### src/rtl/bch_pkg.sv
// Shared BCH(63,56) constants and the remainder-update step, also used by the
// downstream syndrome-split stage.
package bch_pkg;

  localparam int N     = 63;
  localparam int K     = 56;
  localparam int R     = 7;
  localparam int CNT_W = 6;

  // g(x) = x^7 + x^6 + x^2 + 1, x^7 implicit
  localparam logic [R-1:0] GPOLY = 7'b1000101;

  typedef enum logic [1:0] {
    ST_IDLE  = 2'd0,
    ST_ACCUM = 2'd1,
    ST_DONE  = 2'd2
  } state_e;

  function automatic logic [R-1:0] lfsr_step(input logic [R-1:0] rem, input logic din);
    logic [R-1:0] nxt;
    nxt = {rem[R-2:0], din};
    if (rem[R-1]) begin
      nxt = nxt ^ GPOLY;
    end else begin
      nxt = nxt;
    end
    return nxt;
  endfunction

endpackage

### src/rtl/bch_syndrome_calc_if.sv
// Bit-serial codeword input and syndrome/codeword result bundle.
// par_err is present only when BCH_PARITY_CHK_EN is defined.
interface bch_syndrome_calc_if;
  import bch_pkg::*;

  logic         sof;
  logic         din;
  logic         isEn1;
  logic [R-1:0] S;
  logic [N-1:0] cw;
  logic         isEn2;
  logic         busy;
`ifdef BCH_PARITY_CHK_EN
  logic         par_err;

  modport master (output sof, din, isEn1, input S, cw, isEn2, busy, par_err);
  modport slave  (input sof, din, isEn1, output S, cw, isEn2, busy, par_err);
`else
  modport master (output sof, din, isEn1, input S, cw, isEn2, busy);
  modport slave  (input sof, din, isEn1, output S, cw, isEn2, busy);
`endif

endinterface

### src/rtl/bch_lfsr_div.sv
// R-bit remainder register dividing the serial input by g(x). clr_i restarts
// the division so that the bit presented in the same cycle is absorbed from zero.
module bch_lfsr_div
  import bch_pkg::*;
(
  input  logic         clk,
  input  logic         rst_n,
  input  logic         clr_i,
  input  logic         en_i,
  input  logic         din_i,
  output logic [R-1:0] rem_nxt_o
);

  logic [R-1:0] rem_q;
  logic [R-1:0] rem_d;
  logic [R-1:0] base_s;

  // remainder after absorbing din_i, and the next register value
  always_comb begin
    base_s    = clr_i ? {R{1'b0}} : rem_q;
    rem_nxt_o = lfsr_step(base_s, din_i);
    if (en_i) begin
      rem_d = rem_nxt_o;
    end else begin
      rem_d = base_s;
    end
  end

  // remainder register
  always_ff @(posedge clk) begin
    if (!rst_n) begin
      rem_q <= {R{1'b0}};
    end else begin
      rem_q <= rem_d;
    end
  end

endmodule

### src/rtl/bch_syndrome_calc.sv
// BCH(63,56) serial syndrome front end: absorbs one bit per isEn1, then strobes
// isEn2 with S and the buffered codeword. BCH_PARITY_CHK_EN adds par_err.
module bch_syndrome_calc
  import bch_pkg::*;
(
  input  logic                clk,
  input  logic                rst_n,
  bch_syndrome_calc_if.slave  bus
);

  localparam logic [CNT_W-1:0] LAST_CNT = CNT_W'(N - 1);
  localparam logic [CNT_W-1:0] CNT_ONE  = {{(CNT_W-1){1'b0}}, 1'b1};

  state_e           state_q, state_d;
  logic [CNT_W-1:0] cnt_q, cnt_d;
  logic [N-1:0]     cw_q, cw_d;
  logic [R-1:0]     s_q, s_d;
  logic             isen2_q, isen2_d;
  logic             busy_q, busy_d;
  logic [R-1:0]     rem_nxt_s;
  logic             start_s;
  logic             accum_bit_s;
  logic             last_s;
`ifdef BCH_PARITY_CHK_EN
  logic             par_acc_q, par_acc_d;
  logic             par_err_q, par_err_d;
`endif

  // sof restarts a frame from any state, aborting one in progress
  assign start_s     = bus.isEn1 & bus.sof;
  assign accum_bit_s = bus.isEn1 & ~bus.sof & (state_q == ST_ACCUM);
  assign last_s      = accum_bit_s & (cnt_q == LAST_CNT);

  bch_lfsr_div u_lfsr (
    .clk       (clk),
    .rst_n     (rst_n),
    .clr_i     (start_s),
    .en_i      (start_s | accum_bit_s),
    .din_i     (bus.din),
    .rem_nxt_o (rem_nxt_s)
  );

  // next-state, counter, codeword buffer and result capture
  always_comb begin
    state_d = state_q;
    cnt_d   = cnt_q;
    cw_d    = cw_q;
    s_d     = s_q;
    isen2_d = 1'b0;
`ifdef BCH_PARITY_CHK_EN
    par_acc_d = par_acc_q;
    par_err_d = par_err_q;
`endif

    case (state_q)
      ST_IDLE: begin
        if (start_s) state_d = ST_ACCUM;
        else         state_d = ST_IDLE;
      end
      ST_ACCUM: begin
        if (start_s)     state_d = ST_ACCUM;
        else if (last_s) state_d = ST_DONE;
        else             state_d = ST_ACCUM;
      end
      ST_DONE: begin
        if (start_s) state_d = ST_ACCUM;
        else         state_d = ST_IDLE;
      end
      default: state_d = ST_IDLE;
    endcase

    if (start_s) begin
      cnt_d = CNT_ONE;
      cw_d  = {{(N-1){1'b0}}, bus.din};
`ifdef BCH_PARITY_CHK_EN
      par_acc_d = bus.din;
`endif
    end else if (accum_bit_s) begin
      cw_d = {cw_q[N-2:0], bus.din};
`ifdef BCH_PARITY_CHK_EN
      par_acc_d = par_acc_q ^ bus.din;
`endif
      if (last_s) begin
        cnt_d   = {CNT_W{1'b0}};
        s_d     = rem_nxt_s;
        isen2_d = 1'b1;
`ifdef BCH_PARITY_CHK_EN
        par_err_d = par_acc_q ^ bus.din;
`endif
      end else begin
        cnt_d = cnt_q + CNT_ONE;
      end
    end else begin
      cnt_d = cnt_q;
    end

    busy_d = (state_d == ST_ACCUM);
  end

  // state and output registers
  always_ff @(posedge clk) begin
    if (!rst_n) begin
      state_q <= ST_IDLE;
      cnt_q   <= {CNT_W{1'b0}};
      cw_q    <= {N{1'b0}};
      s_q     <= {R{1'b0}};
      isen2_q <= 1'b0;
      busy_q  <= 1'b0;
`ifdef BCH_PARITY_CHK_EN
      par_acc_q <= 1'b0;
      par_err_q <= 1'b0;
`endif
    end else begin
      state_q <= state_d;
      cnt_q   <= cnt_d;
      cw_q    <= cw_d;
      s_q     <= s_d;
      isen2_q <= isen2_d;
      busy_q  <= busy_d;
`ifdef BCH_PARITY_CHK_EN
      par_acc_q <= par_acc_d;
      par_err_q <= par_err_d;
`endif
    end
  end

  assign bus.S     = s_q;
  assign bus.cw    = cw_q;
  assign bus.isEn2 = isen2_q;
  assign bus.busy  = busy_q;
`ifdef BCH_PARITY_CHK_EN
  assign bus.par_err = par_err_q;
`endif

endmodule

### src/flat_wrapper.sv
// flat-port wrapper written by rule: the top's interface ports become plain ports
module bch_syndrome_calc_flat import bch_pkg::*;
  (clk, rst_n, bus_sof, bus_din, bus_isEn1, bus_S, bus_cw, bus_isEn2, bus_busy);
  bch_syndrome_calc_if bus_i ();
  input  logic clk;
  input  logic rst_n;
  input wire logic [$bits(bus_i.sof)-1:0] bus_sof;
  input wire logic [$bits(bus_i.din)-1:0] bus_din;
  input wire logic [$bits(bus_i.isEn1)-1:0] bus_isEn1;
  output wire logic [$bits(bus_i.S)-1:0] bus_S;
  output wire logic [$bits(bus_i.cw)-1:0] bus_cw;
  output wire logic [$bits(bus_i.isEn2)-1:0] bus_isEn2;
  output wire logic [$bits(bus_i.busy)-1:0] bus_busy;
  assign bus_i.sof = bus_sof;
  assign bus_i.din = bus_din;
  assign bus_i.isEn1 = bus_isEn1;
  assign bus_S = bus_i.S;
  assign bus_cw = bus_i.cw;
  assign bus_isEn2 = bus_i.isEn2;
  assign bus_busy = bus_i.busy;
  bch_syndrome_calc u_core (.clk(clk), .rst_n(rst_n), .bus(bus_i));
endmodule
### config.mk
export PLATFORM = ihp-sg13g2
export DESIGN_NAME = bch_syndrome_calc_flat
export DESIGN_NICKNAME = d
export VERILOG_FILES = /design/src/rtl/bch_pkg.sv /design/src/rtl/bch_syndrome_calc_if.sv /design/src/rtl/bch_lfsr_div.sv /design/src/rtl/bch_syndrome_calc.sv /design/src/flat_wrapper.sv
export SDC_FILE = /design/constraint.sdc
export NUM_CORES = 1
export LEC_CHECK = 0
export ABC_AREA = 1
export BUFFER_PORTS_ARGS = -buffer_cell sg13g2_buf_2
export CORE_MARGIN = 20
export CORE_UTILIZATION = 55
export CTS_BUF_LIST = sg13g2_buf_16
export DETAILED_ROUTE_END_ITERATION = 7
export MAX_ROUTING_LAYER = Metal4
export PLACE_DENSITY = 0.82
export SYNTH_ARGS = -nofsm -noshare
export SYNTH_HDL_FRONTEND = slang
export SYNTH_SLANG_ARGS = --single-unit
### constraint.sdc
create_clock -name clk -period 1.15 [get_ports clk]
set_input_delay 0.23 -clock clk [delete_from_list [all_inputs] [get_ports clk]]
set_output_delay 0.23 -clock clk [all_outputs]
set_load 0.01 [all_outputs]
== Yosys cells after proc, flatten, opt, wreduce, memory -nomap -nowiden ==
Cells that the tools add are included.

* Output and inout bits: 72
* Register bits: 87
* Bits of input ports: 5

* Mux-type cells: 13
* Bitwise gates (word level): 10
* Add/subtract/negate cells: 1
* Reduce and logical (&&, ||, !) cells: 6
* Equality and inequality tests: 4

{| class="wikitable"
|+ Operators with widths
! operator !! number
|-
| two-way mux 7 bit || 3
|-
| adder 6 x 1 -> 6 bit (second input constant) || 1
|-
| == test 6 bit (second input constant) || 1
|-
| two-way mux 1 bit || 6
|-
| two-way mux 6 bit || 1
|-
| AND 1 bit || 4
|-
| == test 2 x 1 -> 1 bit (second input constant) || 2
|-
| two-way mux 2 bit || 2
|-
| inverter 1 bit || 4
|-
| one-hot mux 2 bit (2 select lines) || 1
|-
| OR reduction 2 bit || 2
|-
| inverter 3 bit || 1
|-
| AND reduction 3 bit || 1
|-
| OR reduction 3 bit || 1
|-
| == test 2 bit (second input constant) || 1
|-
| zero test 2 bit || 1
|-
| nonzero test 2 bit || 1
|-
| bitwise OR 1 bit || 1
|}

== Logic depth before layout (Yosys ltp) ==
Gate-level depths: netlist of the first run.

* Depth in word-level cells: 8
* Depth in mapped cells: 9
* Depth with buffers taken out: 7

== Cells and area by module ==
A second synthesis of the first run with hierarchy kept.

* Cells, all modules: 388
* Area, all modules: 6794.9 µm²

{| class="wikitable"
|+ By module, submodules not included
! module !! sequential area each (µm²) !! cells an instance !! area each (µm²) !! times used
|-
| bch_syndrome_calc || 3870.1 || 338 || 6060.1 || 1
|-
| bch_lfsr_div || 342.9 || 50 || 734.8 || 1
|}

== Least setup slack after synthesis of the first run ==
No wires, ideal clock.

* Path type: input to register
* Start point: input port bus_isEn1
* End point: register u_core.s_q[2] (netlist: u_core.bus.S[2])
* Path slack: 195 ps
* Library setup time: 118 ps
* Data arrival time: 837 ps
* Stages on the path: 8
* Cell sequence: nand3_1 buf_4 nor2_2 nand2_2 buf_4 nand2b_2 nand2_2 nor2_2

* Word-level cells in the longest chain between the ends: 4
* Elaborated cells on any way between the ends: 9
* Classes of those cells: mux (2); bitwise (6); reduce/logical (1)

{| class="wikitable"
|+ RTL lines
! what !! line !! text
|-
| start, declared || flat_wrapper.sv:9 || <nowiki>input wire logic [$bits(bus_i.isEn1)-1:0] bus_isEn1;</nowiki>
|-
| AND 1 bit, on equally long branches || bch_syndrome_calc.sv:31, bch_syndrome_calc.sv:30 ||
|-
| AND 1 bit / two-way mux 7 bit (equally long branches) || bch_syndrome_calc.sv:31, bch_lfsr_div.sv:20 ||
|-
| AND 1 bit / inverter 3 bit (equally long branches) || -- ||
|-
| AND reduction 3 bit (no source line) / two-way mux 7 bit (equally long branches) || -- ||
|-
| end signal, assigned || bch_syndrome_calc.sv:106 || <nowiki>s_q <= {R{1'b0}};</nowiki>
|-
| end, declared || bch_syndrome_calc.sv:17 || <nowiki>logic [R-1:0] s_q, s_d;</nowiki>
|}

Several ways; a longest one is shown, not always the timed one.
A chain may end at the register's enable or synchronous reset.

== Final worst setup path of the first run ==
* Start point: register u_core.state_q[1]
* End point: register u_core.s_q[2] (netlist: u_core.bus.S[2])

* Word-level cells in the longest chain between the ends: 4

{| class="wikitable"
|+ RTL lines
! what !! line !! text
|-
| start, declared || bch_syndrome_calc.sv:14 || <nowiki>state_e state_q, state_d;</nowiki>
|-
| start signal, assigned || bch_syndrome_calc.sv:114 || <nowiki>state_q <= state_d;</nowiki>
|-
| == test 2 x 1 -> 1 bit * || bch_syndrome_calc.sv:31 || <nowiki>assign accum_bit_s = bus.isEn1 & ~bus.sof & (state_q == ST_ACCUM);</nowiki>
|-
| AND 1 bit * || bch_syndrome_calc.sv:31 ||
|-
| AND 1 bit || bch_syndrome_calc.sv:32 || <nowiki>assign last_s = accum_bit_s & (cnt_q == LAST_CNT);</nowiki>
|-
| AND reduction 3 bit (no source line) * || -- ||
|}

Mark *: on every way between the ends. The rest lies on a longest branch, timed or not.

==> flow_metrics.env, run 1 <==
export IMPL_status="finished, violations left"
export IMPL_violations="fanout limit"
export IMPL_max_freq_mhz=945.3
export IMPL_insertion_delay_ns=0.21
export IMPL_synth_comb_area_leader="compound AO/OA/AOI/OAI gates"
export IMPL_die_w_um=151.1
export IMPL_drtIter0Drc=219
export IMPL_grt_setup_unrepaired="yes"
export IMPL_regToRegStartpoint="u_core.state_q[1]$_SDFF_PN0_"
export IMPL_die_area_mm2=0.02282
export IMPL_synthMuxAreaShare=0
export IMPL_grt_pass1_vias=3131
export IMPL_endpoint_kind="flop"
export IMPL_synth_area_leaders="dfrbpq_1, a21oi_1, o21ai_1"
export IMPL_ant_nets=0
export IMPL_setup_viol=0
export IMPL_grt_pass1_wl_um=20050
export IMPL_pin_count=77
export IMPL_drv_slew=0
export IMPL_grt_max_degree=17
export IMPL_ctsHoldBuffers=0
export IMPL_synth_cells=382
export IMPL_drcViolationCount=0
export IMPL_fanout_violations=1
export IMPL_vias=3094
export IMPL_crit_type="reg2reg"
export IMPL_dpl_instance_area_mm2=0.008288
export IMPL_arrival_ns=1.15
export IMPL_drive_gt1_frac=0.2252
export IMPL_crit_fanout=7
export IMPL_fin_util=0.7815
export IMPL_synth_top_area_frac=0.6210
export IMPL_hp_class="in2reg"
export IMPL_wirelength_um=12700
export IMPL_r2r_setup_slack_ns=0.09
export IMPL_dp_hpwl_um=9766
export IMPL_synth_top_area_cell="dfrbpq_1"
export IMPL_synth_xor_xnor_area_share=0.002140
export IMPL_syn_area_per_cell_um2=17.76
export IMPL_synth_compound_area_frac=0.1920
export IMPL_ys_types=23
export IMPL_hold_depth=3
export IMPL_r2r_end="u_core.bus.S[2]$_SDFFE_PN0P_"
export IMPL_cp_start_kind="flop"
export IMPL_cts_buffers=17
export IMPL_syn2layout_area_growth_pct=35.20
export IMPL_synthesis_area_mm2=0.006784
export IMPL_power_frac_clock=0.410
export IMPL_port_buffers=76
export IMPL_cts_tree="built"
export IMPL_hold_ws_ns=0.2181
export IMPL_synth_warnings=1
export IMPL_clk_path_buf_depth=2
export IMPL_use_metal3=0.1104
export IMPL_num_tap_cells=0
export IMPL_coreArea_mm2=0.01174
export IMPL_p_sw_w=0.001138
export IMPL_antenna_found_initial=0
export IMPL_initial_core_util=0.5781
export IMPL_clock_skew_ns=0.004926
export IMPL_gp_congestion=0.6133
export IMPL_antenna_cells=0
export IMPL_grt_use_metal4=0
export IMPL_nNetsFinal=592
export IMPL_final_cell_area_mm2=0.009172
export IMPL_holdPathEnd="u_core.bus.cw[0]$_SDFFE_PN0P_"
export IMPL_fin_crit_ns=1.058
export IMPL_yosysSeqAreaShare=0.6210
export IMPL_yosysMostFrequentCell="dfrbpq_1"
export IMPL_hold_path_startpoint="bus_din"
export IMPL_power_density_mw_per_mm2=821.0
export IMPL_rows=28
export IMPL_vdd_drop_max_uv=18720
export IMPL_cts_root_buffer="buf_16"
export IMPL_cp_data_required_time_ns=1.24
export IMPL_rr_worst_depth=9
export IMPL_pwr_share_comb=0.037
export IMPL_grt_use_metal2=0.2173
export IMPL_cap_violations=0
export IMPL_clk_pin_slew_ns=0.02
export IMPL_p_sw_frac=0.1511
export IMPL_maxSlewHeadroom=0.9171
export IMPL_p_seq_frac=0.553
export IMPL_synth_seq_cells=86
export IMPL_die_y_um=151.1
export IMPL_track_usage=0.1093
export IMPL_p_int_w=0.006392
export IMPL_clkSinkCount=86
export IMPL_worst_pin_slew_ns=0.2077
export IMPL_fin_crit_sh=0.9199
export IMPL_dr_pass1_iters=4
export IMPL_wl_per_cell_um=21.35
export IMPL_synthSimpleGateAreaFrac=0.1048
export IMPL_grt_ovfl_total=0
export IMPL_synthTopCellsByCount="dfrbpq_1, a21oi_1, o21ai_1"
export IMPL_top_usage_layer="Metal2"
export IMPL_ys_flop_type="dfrbpq_1"
export IMPL_cts_max_level=4
export IMPL_hold_viol=0
export IMPL_p_leak_nw=229.5
export IMPL_vias_per_cell=5.200
[worst max-delay path by stage]
| stage | slack, ns | to | from |
|---|---|---|---|
| after floorplan | 0.20 | u_core.bus.S[2]$_SDFFE_PN0P_ | bus_isEn1 |
| after global placement | 0.02 | u_core.bus.cw[8]$_SDFFE_PP0P_ | bus_sof |
| after detailed placement | -0.03 | u_core.bus.cw[10]$_SDFFE_PP0P_ | bus_sof |
| after CTS | 0.06 | u_core.bus.cw[2]$_SDFFE_PP0P_ | u_core.state_q[0]$_SDFF_PN0_ |
| after global routing | -0.01 | u_core.bus.S[0]$_SDFFE_PN0P_ | u_core.state_q[0]$_SDFF_PN0_ |
| final | 0.09 | u_core.bus.S[2]$_SDFFE_PN0P_ | u_core.state_q[1]$_SDFF_PN0_ |
[final cells by class]
type	count	area [µm²]
Clock inverter	10	54.43
Fill cell	487	2564
Inverter	43	235.9
Timing Repair Buffer	125	1236
Clock buffer	17	771.1
Tie cell	86	624.2
Multi-Input combinational cell	228	2036
Sequential cell	86	4215
[cell families (layout without fill, tap and decap cells)]
logic type,after synthesis,after routing
compound gates,142,142
xor+xnor,1,1
buf+inv,67,195
flops,86,86
other cells,1,86
simple gates,85,85
[power by group through the flow]
| stage | Clock (W) | Sequential [W] | Combinational (W) |
|---|---|---|---|
| 2_1_floorplan | 0 | 0.00420 | 0.000157 |
| 3_3_place_gp | 0 | 0.00419 | 0.000257 |
| 3_5_place_dp | 0 | 0.00419 | 0.000265 |
| 4_1_cts | 0.00312 | 0.00416 | 0.000268 |
| 5_1_grt | 0.00324 | 0.00417 | 0.000312 |
| 6_report | 0.00309 | 0.00416 | 0.000279 |
[layout by cell type (no fill, tap or decap)]
master and count:
nor3_2 2, dfrbpq_1 85, a21oi_2 2, nor2_2 5, o21ai_1 66, inv_1 52, tiehi 86, buf_4 6
a21oi_1 72, buf_1 26, dfrbpq_2 1, nand2_1 31, inv_2 1, nand2b_2 1, nor3_1 2, nand2_2 5
buf_16 17, buf_2 85, nand3_1 5, buf_8 8, nor2_1 21, nand2b_1 9, nor2b_1 3, a22oi_1 2
xnor2_1 1, nor2b_2 1
[critical path, stage by stage (launching register included)]
cell,delay (ns)
dfrbpq_1,0.19
inv_2,0.03
nand3_1,0.11
nor2_2,0.17
buf_8,0.12
nand2_2,0.06
buf_2,0.13
nand2b_2,0.05
nand2_2,0.04
nor2_2,0.04
[stage by stage]
| stage | setup WS, ns | cells | TNS (ns) | total power (W) |
|---|---|---|---|---|
| global placement | 0.02458 | 564 | 0 | 0.004450 |
| CTS | 0.05550 | 591 | 0 | 0.007550 |
| finish | 0.09216 | 595 | 0 | 0.007530 |
| detailed placement | -0.03052 | 564 | -0.1551 | 0.004459 |
| global route | -0.01463 | 595 | -0.04389 | 0.007723 |
| floorplan | 0.1952 | 467 | 0 | 0.004354 |
[metal layers]
metal / routed length, µm / share of wire
Metal2: 7375 / 0.58
Metal3: 5068 / 0.40
Metal4: 259 / 0.020
Metal5: 0 / 0
[what timing repair did]
item,CTS,global route
setup buffers,0,4
resized for setup,0,5
setup endpoints to repair,0,14
[registers in the layout, indices dropped and copies added, names as in the netlist]
| signal | count |
|---|---|
| u_core.bus.S | 7 |
| u_core.bus.cw | 63 |
| u_core.bus.isEn2 | 1 |
| u_core.cnt_q | 6 |
| u_core.state_q | 2 |
| u_core.u_lfsr.rem_q | 7 |
Note: power is estimated with default switching activity, not from simulation.
==> run 2, diff against run 1 <==
- BUFFER_PORTS_ARGS: -buffer_cell sg13g2_buf_2 -> default
- CORE_UTILIZATION: 55 -> 60
- DONT_BUFFER_PORTS: default -> 1
- PLACE_DENSITY: 0.82 -> 0.8
- RECOVER_POWER: default -> 25
==> run 2 against run 1 <==
The run still ends with fanout limit unresolved. Core utilization shrank 1.5 points. Via count shrank 8.1%. Final area shrank 9.5%. Cell count shrank 14%. Clock-buffer cell count is the same. Clock power is essentially flat. Global-route usage shrank 0.10 points. Largest cell class unchanged. Largest power group unchanged. Highest routed layer unchanged.
==> flow_metrics.env, run 2 (synthesized netlist as in run 1, its figures left out) <==
export IMPL_status="finished, violations left"
export IMPL_violations="fanout limit"
export IMPL_cts_buffers=17
export IMPL_crit_type="reg2reg"
export IMPL_crit_fanout=8
export IMPL_num_tap_cells=0
export IMPL_rows=27
export IMPL_grt_max_degree=17
export IMPL_fin_util=0.7669
export IMPL_die_y_um=146.3
export IMPL_drcViolationCount=0
export IMPL_fin_crit_ns=1.091
export IMPL_power_density_mw_per_mm2=899.2
export IMPL_clkSinkCount=86
export IMPL_antenna_cells=0
export IMPL_hold_ws_ns=0.1095
export IMPL_fanout_violations=1
export IMPL_drv_slew=0
export IMPL_antenna_found_initial=0
export IMPL_grt_pass1_vias=2802
export IMPL_final_cell_mix="dfrbpq_1, tiehi, a21oi_1"
export IMPL_cp_slowest_cell="dfrbpq_1"
export IMPL_port_buffers=0
export IMPL_clock_skew_ns=0.009575
export IMPL_die_area_mm2=0.02141
export IMPL_grt_ovfl_total=0
export IMPL_cts_max_level=4
export IMPL_ant_nets=0
export IMPL_wl_per_cell_um=23.63
export IMPL_arrival_ns=1.18
export IMPL_cp_start_kind="flop"
export IMPL_cts_tree="built"
export IMPL_p_total_w=0.007466
export IMPL_hold_viol=0
export IMPL_setup_slack_ns=0.05869
export IMPL_cp_data_required_time_ns=1.24
export IMPL_grt_pass1_wl_um=18940
export IMPL_largest_register_ffs=63
export IMPL_clk_path_buf_depth=2
export IMPL_vias_per_cell=5.533
export IMPL_pin_count=77
export IMPL_fin_crit_sh=0.9490
export IMPL_vias=2844
export IMPL_vdd_drop_max_uv=24090
export IMPL_dr_pass1_iters=4
export IMPL_nNetsFinal=511
export IMPL_wirelength_um=12150
export IMPL_maxSlewHeadroom=0.9167
export IMPL_cts_root_buffer="buf_16"
export IMPL_p_leak_nw=216.3
export IMPL_crit_path_max_incr_delay_ns=0.19
export IMPL_cp_cell_sequence="inv_2 -> nand3_1 -> nor2_2 -> buf_2 -> buf_1 -> o21ai_1 -> a21oi_1"
export IMPL_syn2layout_area_growth_pct=22.39
export IMPL_die_w_um=146.3
export IMPL_insertion_delay_ns=0.21
export IMPL_track_usage=0.1083
export IMPL_final_cell_area_mm2=0.008303
export IMPL_multi_input_area_mm2=0.002039
export IMPL_setup_viol=0
export IMPL_worst_pin_slew_ns=0.2089
export IMPL_gp_congestion=0.6282
export IMPL_dp_slack_ns=0.04754
export IMPL_coreArea_mm2=0.01083
export IMPL_drive_gt1_frac=0.09144
export IMPL_regArea_mm2=0.004213
export IMPL_cap_violations=0
export IMPL_endpoint_kind="flop"
export IMPL_ctsHoldBuffers=0
export IMPL_clk_pin_slew_ns=0.02
export IMPL_hp_class="in2reg"
export IMPL_initial_core_util=0.6266
export IMPL_dp_hpwl_um=9152
export IMPL_max_freq_mhz=916.3
export IMPL_drtIter0Drc=163
export IMPL_dpl_instance_area_mm2=0.007432
export IMPL_r2r_setup_slack_ns=0.06
export IMPL_fillers=426
## run 2: metrics by stage
stage          std cells  setup TNS [ns]
2_1_floorplan        467               0
3_3_place_gp         485               0
3_5_place_dp         485               0
4_1_cts              512               0
5_1_grt              514       -0.001984
6_report             514               0
## run 2: worst max-delay path: cells and delay by family, from the launching register on
| family | cells | cell delay [ns] |
|---|---|---|
| buffers and inverters | 3 | 0.38 |
| and+or+nand+nor | 2 | 0.22 |
| DFF | 1 | 0.19 |
| AOI/OAI and AO/OA | 2 | 0.18 |
## run 2: timing repair
item / in CTS / in global routing
gates resized for setup: 1 / 8
cloned: 0 / 0
endpoints found under the setup margin: 2 / 29
setup buffers: 0 / 2
pin swaps: 0 / 2
hold endpoints to repair: 0 / 0
## run 2: area by class of cell
class / count / area share
clock buffer: 17 / 0.09288
clock inverter: 10 / 0.006556
inverter: 43 / 0.02841
multi-input combinational: 228 / 0.2456
sequential: 86 / 0.5074
tie: 86 / 0.07517
timing repair buffer: 44 / 0.04392
## run 2: worst paths after layout
path                                      from                                 to  cells past startpoint
min                                      rst_n       u_core.bus.S[2]$_SDFFE_PN0P_                      2
max reg2reg       u_core.state_q[1]$_SDFF_PN0_      u_core.bus.cw[5]$_SDFFE_PP0P_                      7
min reg2reg  u_core.u_lfsr.rem_q[4]$_SDFF_PN0_  u_core.u_lfsr.rem_q[5]$_SDFF_PN0_                      2
max               u_core.state_q[1]$_SDFF_PN0_      u_core.bus.cw[5]$_SDFFE_PP0P_                      7
## run 2: power breakdown
group | switching (W) | internal (W)
clock | 0.000925 | 0.00216
combinational | 0.000148 | 0.0000574
sequential | 0.0000447 | 0.00414
total | 0.00112 | 0.00635
## run 2: per-layer routing
layer / wire length (µm) / up-vias / track usage
Metal1: - / 1505 / -
Metal2: 6998 / 1291 / 0.2153
Metal3: 4950 / 48 / 0.1083
Metal4: 196 / 0 / 0.001293
Metal5: 0 / - / -
==> run 3, diff against run 2 <==
- clock period: 1.15 -> 1.1 ns (I/O delays scaled with it)
==> run 3 against run 2 <==
The flow still finishes with violations (fanout limit). Clock power rose by 6%. Sequential share of layout area decreased by 2.6 points. Die area stayed put. Critical path type unchanged. Non-clock buffer count increased by 13. First-iteration DRC count up 9.8%. Cell count rose by 2.5%. Clock skew is 0.0022 ns lower. Power grew 5.4%. Clock-buffer cell count unchanged. Routed wire length grew 8.0%. Register-to-register slack worse by 0.02 ns.
==> flow_metrics.env, run 3 (synthesized netlist as in run 1, its figures left out) <==
export IMPL_status="finished, violations left"
export IMPL_violations="fanout limit"
export IMPL_syn2layout_area_growth_pct=29.23
export IMPL_wl_per_cell_um=24.89
export IMPL_die_w_um=146.3
export IMPL_hold_viol=0
export IMPL_crit_type="reg2reg"
export IMPL_grt_max_degree=17
export IMPL_clk_pin_slew_ns=0.02
export IMPL_antenna_cells=0
export IMPL_worst_pin_slew_ns=0.1784
export IMPL_largest_register_ffs=63
export IMPL_dp_hpwl_um=9171
export IMPL_vdd_drop_max_uv=18240
export IMPL_drcViolationCount=0
export IMPL_final_cell_area_mm2=0.008767
export IMPL_cts_buffers=17
export IMPL_endpoint_kind="flop"
export IMPL_maxSlewHeadroom=0.9289
export IMPL_fin_crit_ns=1.066
export IMPL_die_area_mm2=0.02141
export IMPL_antenna_found_initial=0
export IMPL_drv_slew=0
export IMPL_clkSinkCount=86
export IMPL_fin_setup_tns_ns=0
export IMPL_initial_core_util=0.6266
export IMPL_cp_data_required_time_ns=1.20
export IMPL_rows=27
export IMPL_wirelength_um=13120
export IMPL_dpl_instance_area_mm2=0.007477
export IMPL_cap_violations=0
export IMPL_vias_per_cell=5.706
export IMPL_hold_depth=2
export IMPL_clk_path_buf_depth=2
export IMPL_crit_end="u_core.bus.S[4]$_SDFFE_PN0P_"
export IMPL_grt_pass1_wl_um=19020
export IMPL_mostFrequentLayoutCell="tiehi"
export IMPL_hp_class="in2reg"
export IMPL_rr_worst_depth=8
export IMPL_p_leak_nw=202.4
export IMPL_max_freq_mhz=937.9
export IMPL_cp_start_kind="flop"
export IMPL_nNetsFinal=524
export IMPL_r2r_end="u_core.bus.S[4]$_SDFFE_PN0P_"
export IMPL_startpoint="u_core.cnt_q[3]$_SDFFE_PP0P_"
export IMPL_dr_pass1_iters=4
export IMPL_num_tap_cells=0
export IMPL_vias=3007
export IMPL_r2r_setup_slack_ns=0.03
export IMPL_cts_max_level=4
export IMPL_arrival_ns=1.16
export IMPL_grt_ovfl_total=0
export IMPL_fin_crit_sh=0.9692
export IMPL_crit_fanout=4
export IMPL_power_density_mw_per_mm2=897.4
export IMPL_grt_setup_unrepaired="yes"
export IMPL_pin_count=77
export IMPL_insertion_delay_ns=0.21
export IMPL_drtIter0Drc=179
export IMPL_ant_nets=0
export IMPL_final_cell_mix="tiehi, dfrbpq_1, a21oi_1"
export IMPL_gp_congestion=0.6339
export IMPL_p_total_w=0.007868
export IMPL_track_usage=0.1112
export IMPL_dp_cells=488
export IMPL_cts_root_buffer="buf_16"
export IMPL_die_y_um=146.3
export IMPL_fin_cells=527
export IMPL_fanout_violations=1
export IMPL_cts_tree="built"
export IMPL_regToRegStartpoint="u_core.cnt_q[3]$_SDFFE_PP0P_"
export IMPL_coreArea_mm2=0.01083
export IMPL_drive_gt1_frac=0.1290
export IMPL_port_buffers=0
export IMPL_clock_skew_ns=0.007357
export IMPL_grt_pass1_vias=2774
export IMPL_setup_viol=0
-- run 3: repair_timing --
item | in CTS | in global routing
endpoints found under the setup margin | 35 | 75
setup buffers | 2 | 11
pin swaps | 3 | 12
gates resized for setup | 22 | 36
endpoints found under the hold margin | 0 | 0
hold buffers | 0 | 0
-- run 3: metrics by stage --
| step | hold slack (ns) | worst slack (ns) | utilization |
|---|---|---|---|
| floorplan | 0.2734 | 0.1549 | - |
| global placement | 0.2874 | 0.01129 | 0.6893 |
| detailed placement | 0.2946 | -0.1334 | 0.6906 |
| CTS | 0.08655 | -0.02378 | 0.7746 |
| global route | 0.09229 | -0.03217 | 0.8098 |
| finish | 0.09814 | 0.03384 | 0.8098 |
-- run 3: area by class of cell --
cell class	instances	area, µm²
multi-input combinational	228	2052
tie	86	624.2
clock inverter	10	54.43
timing repair buffer	57	812.9
clock buffer	17	771.1
sequential	86	4217
fill	388	2059
inverter	43	235.9
-- run 3: critical path: stages, from the launching register on --
cell and delay (ns):
dfrbpq_1 0.21, nand2_1 0.14, nor2_1 0.13, nand2b_1 0.12, nor2_2 0.09, buf_1 0.12, nand2_1 0.07, nand2_1 0.04
nor2_1 0.03
-- run 3: worst min path at each step --
stage	end	slack, ns	start
finish	u_core.bus.S[5]$_SDFFE_PN0P_	0.1	rst_n
CTS	u_core.bus.cw[0]$_SDFFE_PN0P_	0.09	rst_n
detailed placement	u_core.cnt_q[1]$_SDFFE_PP0P_	0.29	u_core.cnt_q[1]$_SDFFE_PP0P_
global route	u_core.bus.S[4]$_SDFFE_PN0P_	0.09	rst_n
global placement	u_core.u_lfsr.rem_q[4]$_SDFF_PN0_	0.29	u_core.u_lfsr.rem_q[3]$_SDFF_PN0_
floorplan	u_core.cnt_q[3]$_SDFFE_PP0P_	0.27	u_core.cnt_q[3]$_SDFFE_PP0P_
-- run 3: where the power goes --
part	total [W]	switching [W]	internal, W
logic	0.000252	0.000164	0.0000882
registers	0.00437	0.0000465	0.00432
clock network	0.00325	0.000991	0.00225
-- run 3: routing by layer --
metal / vias to the layer above / global-route usage / wire length (µm)
Metal5: - / - / 0
Metal4: 0 / 0.0004310 / 434
Metal3: 85 / 0.1127 / 5227
Metal2: 1392 / 0.2198 / 7456
Metal1: 1530 / - / -
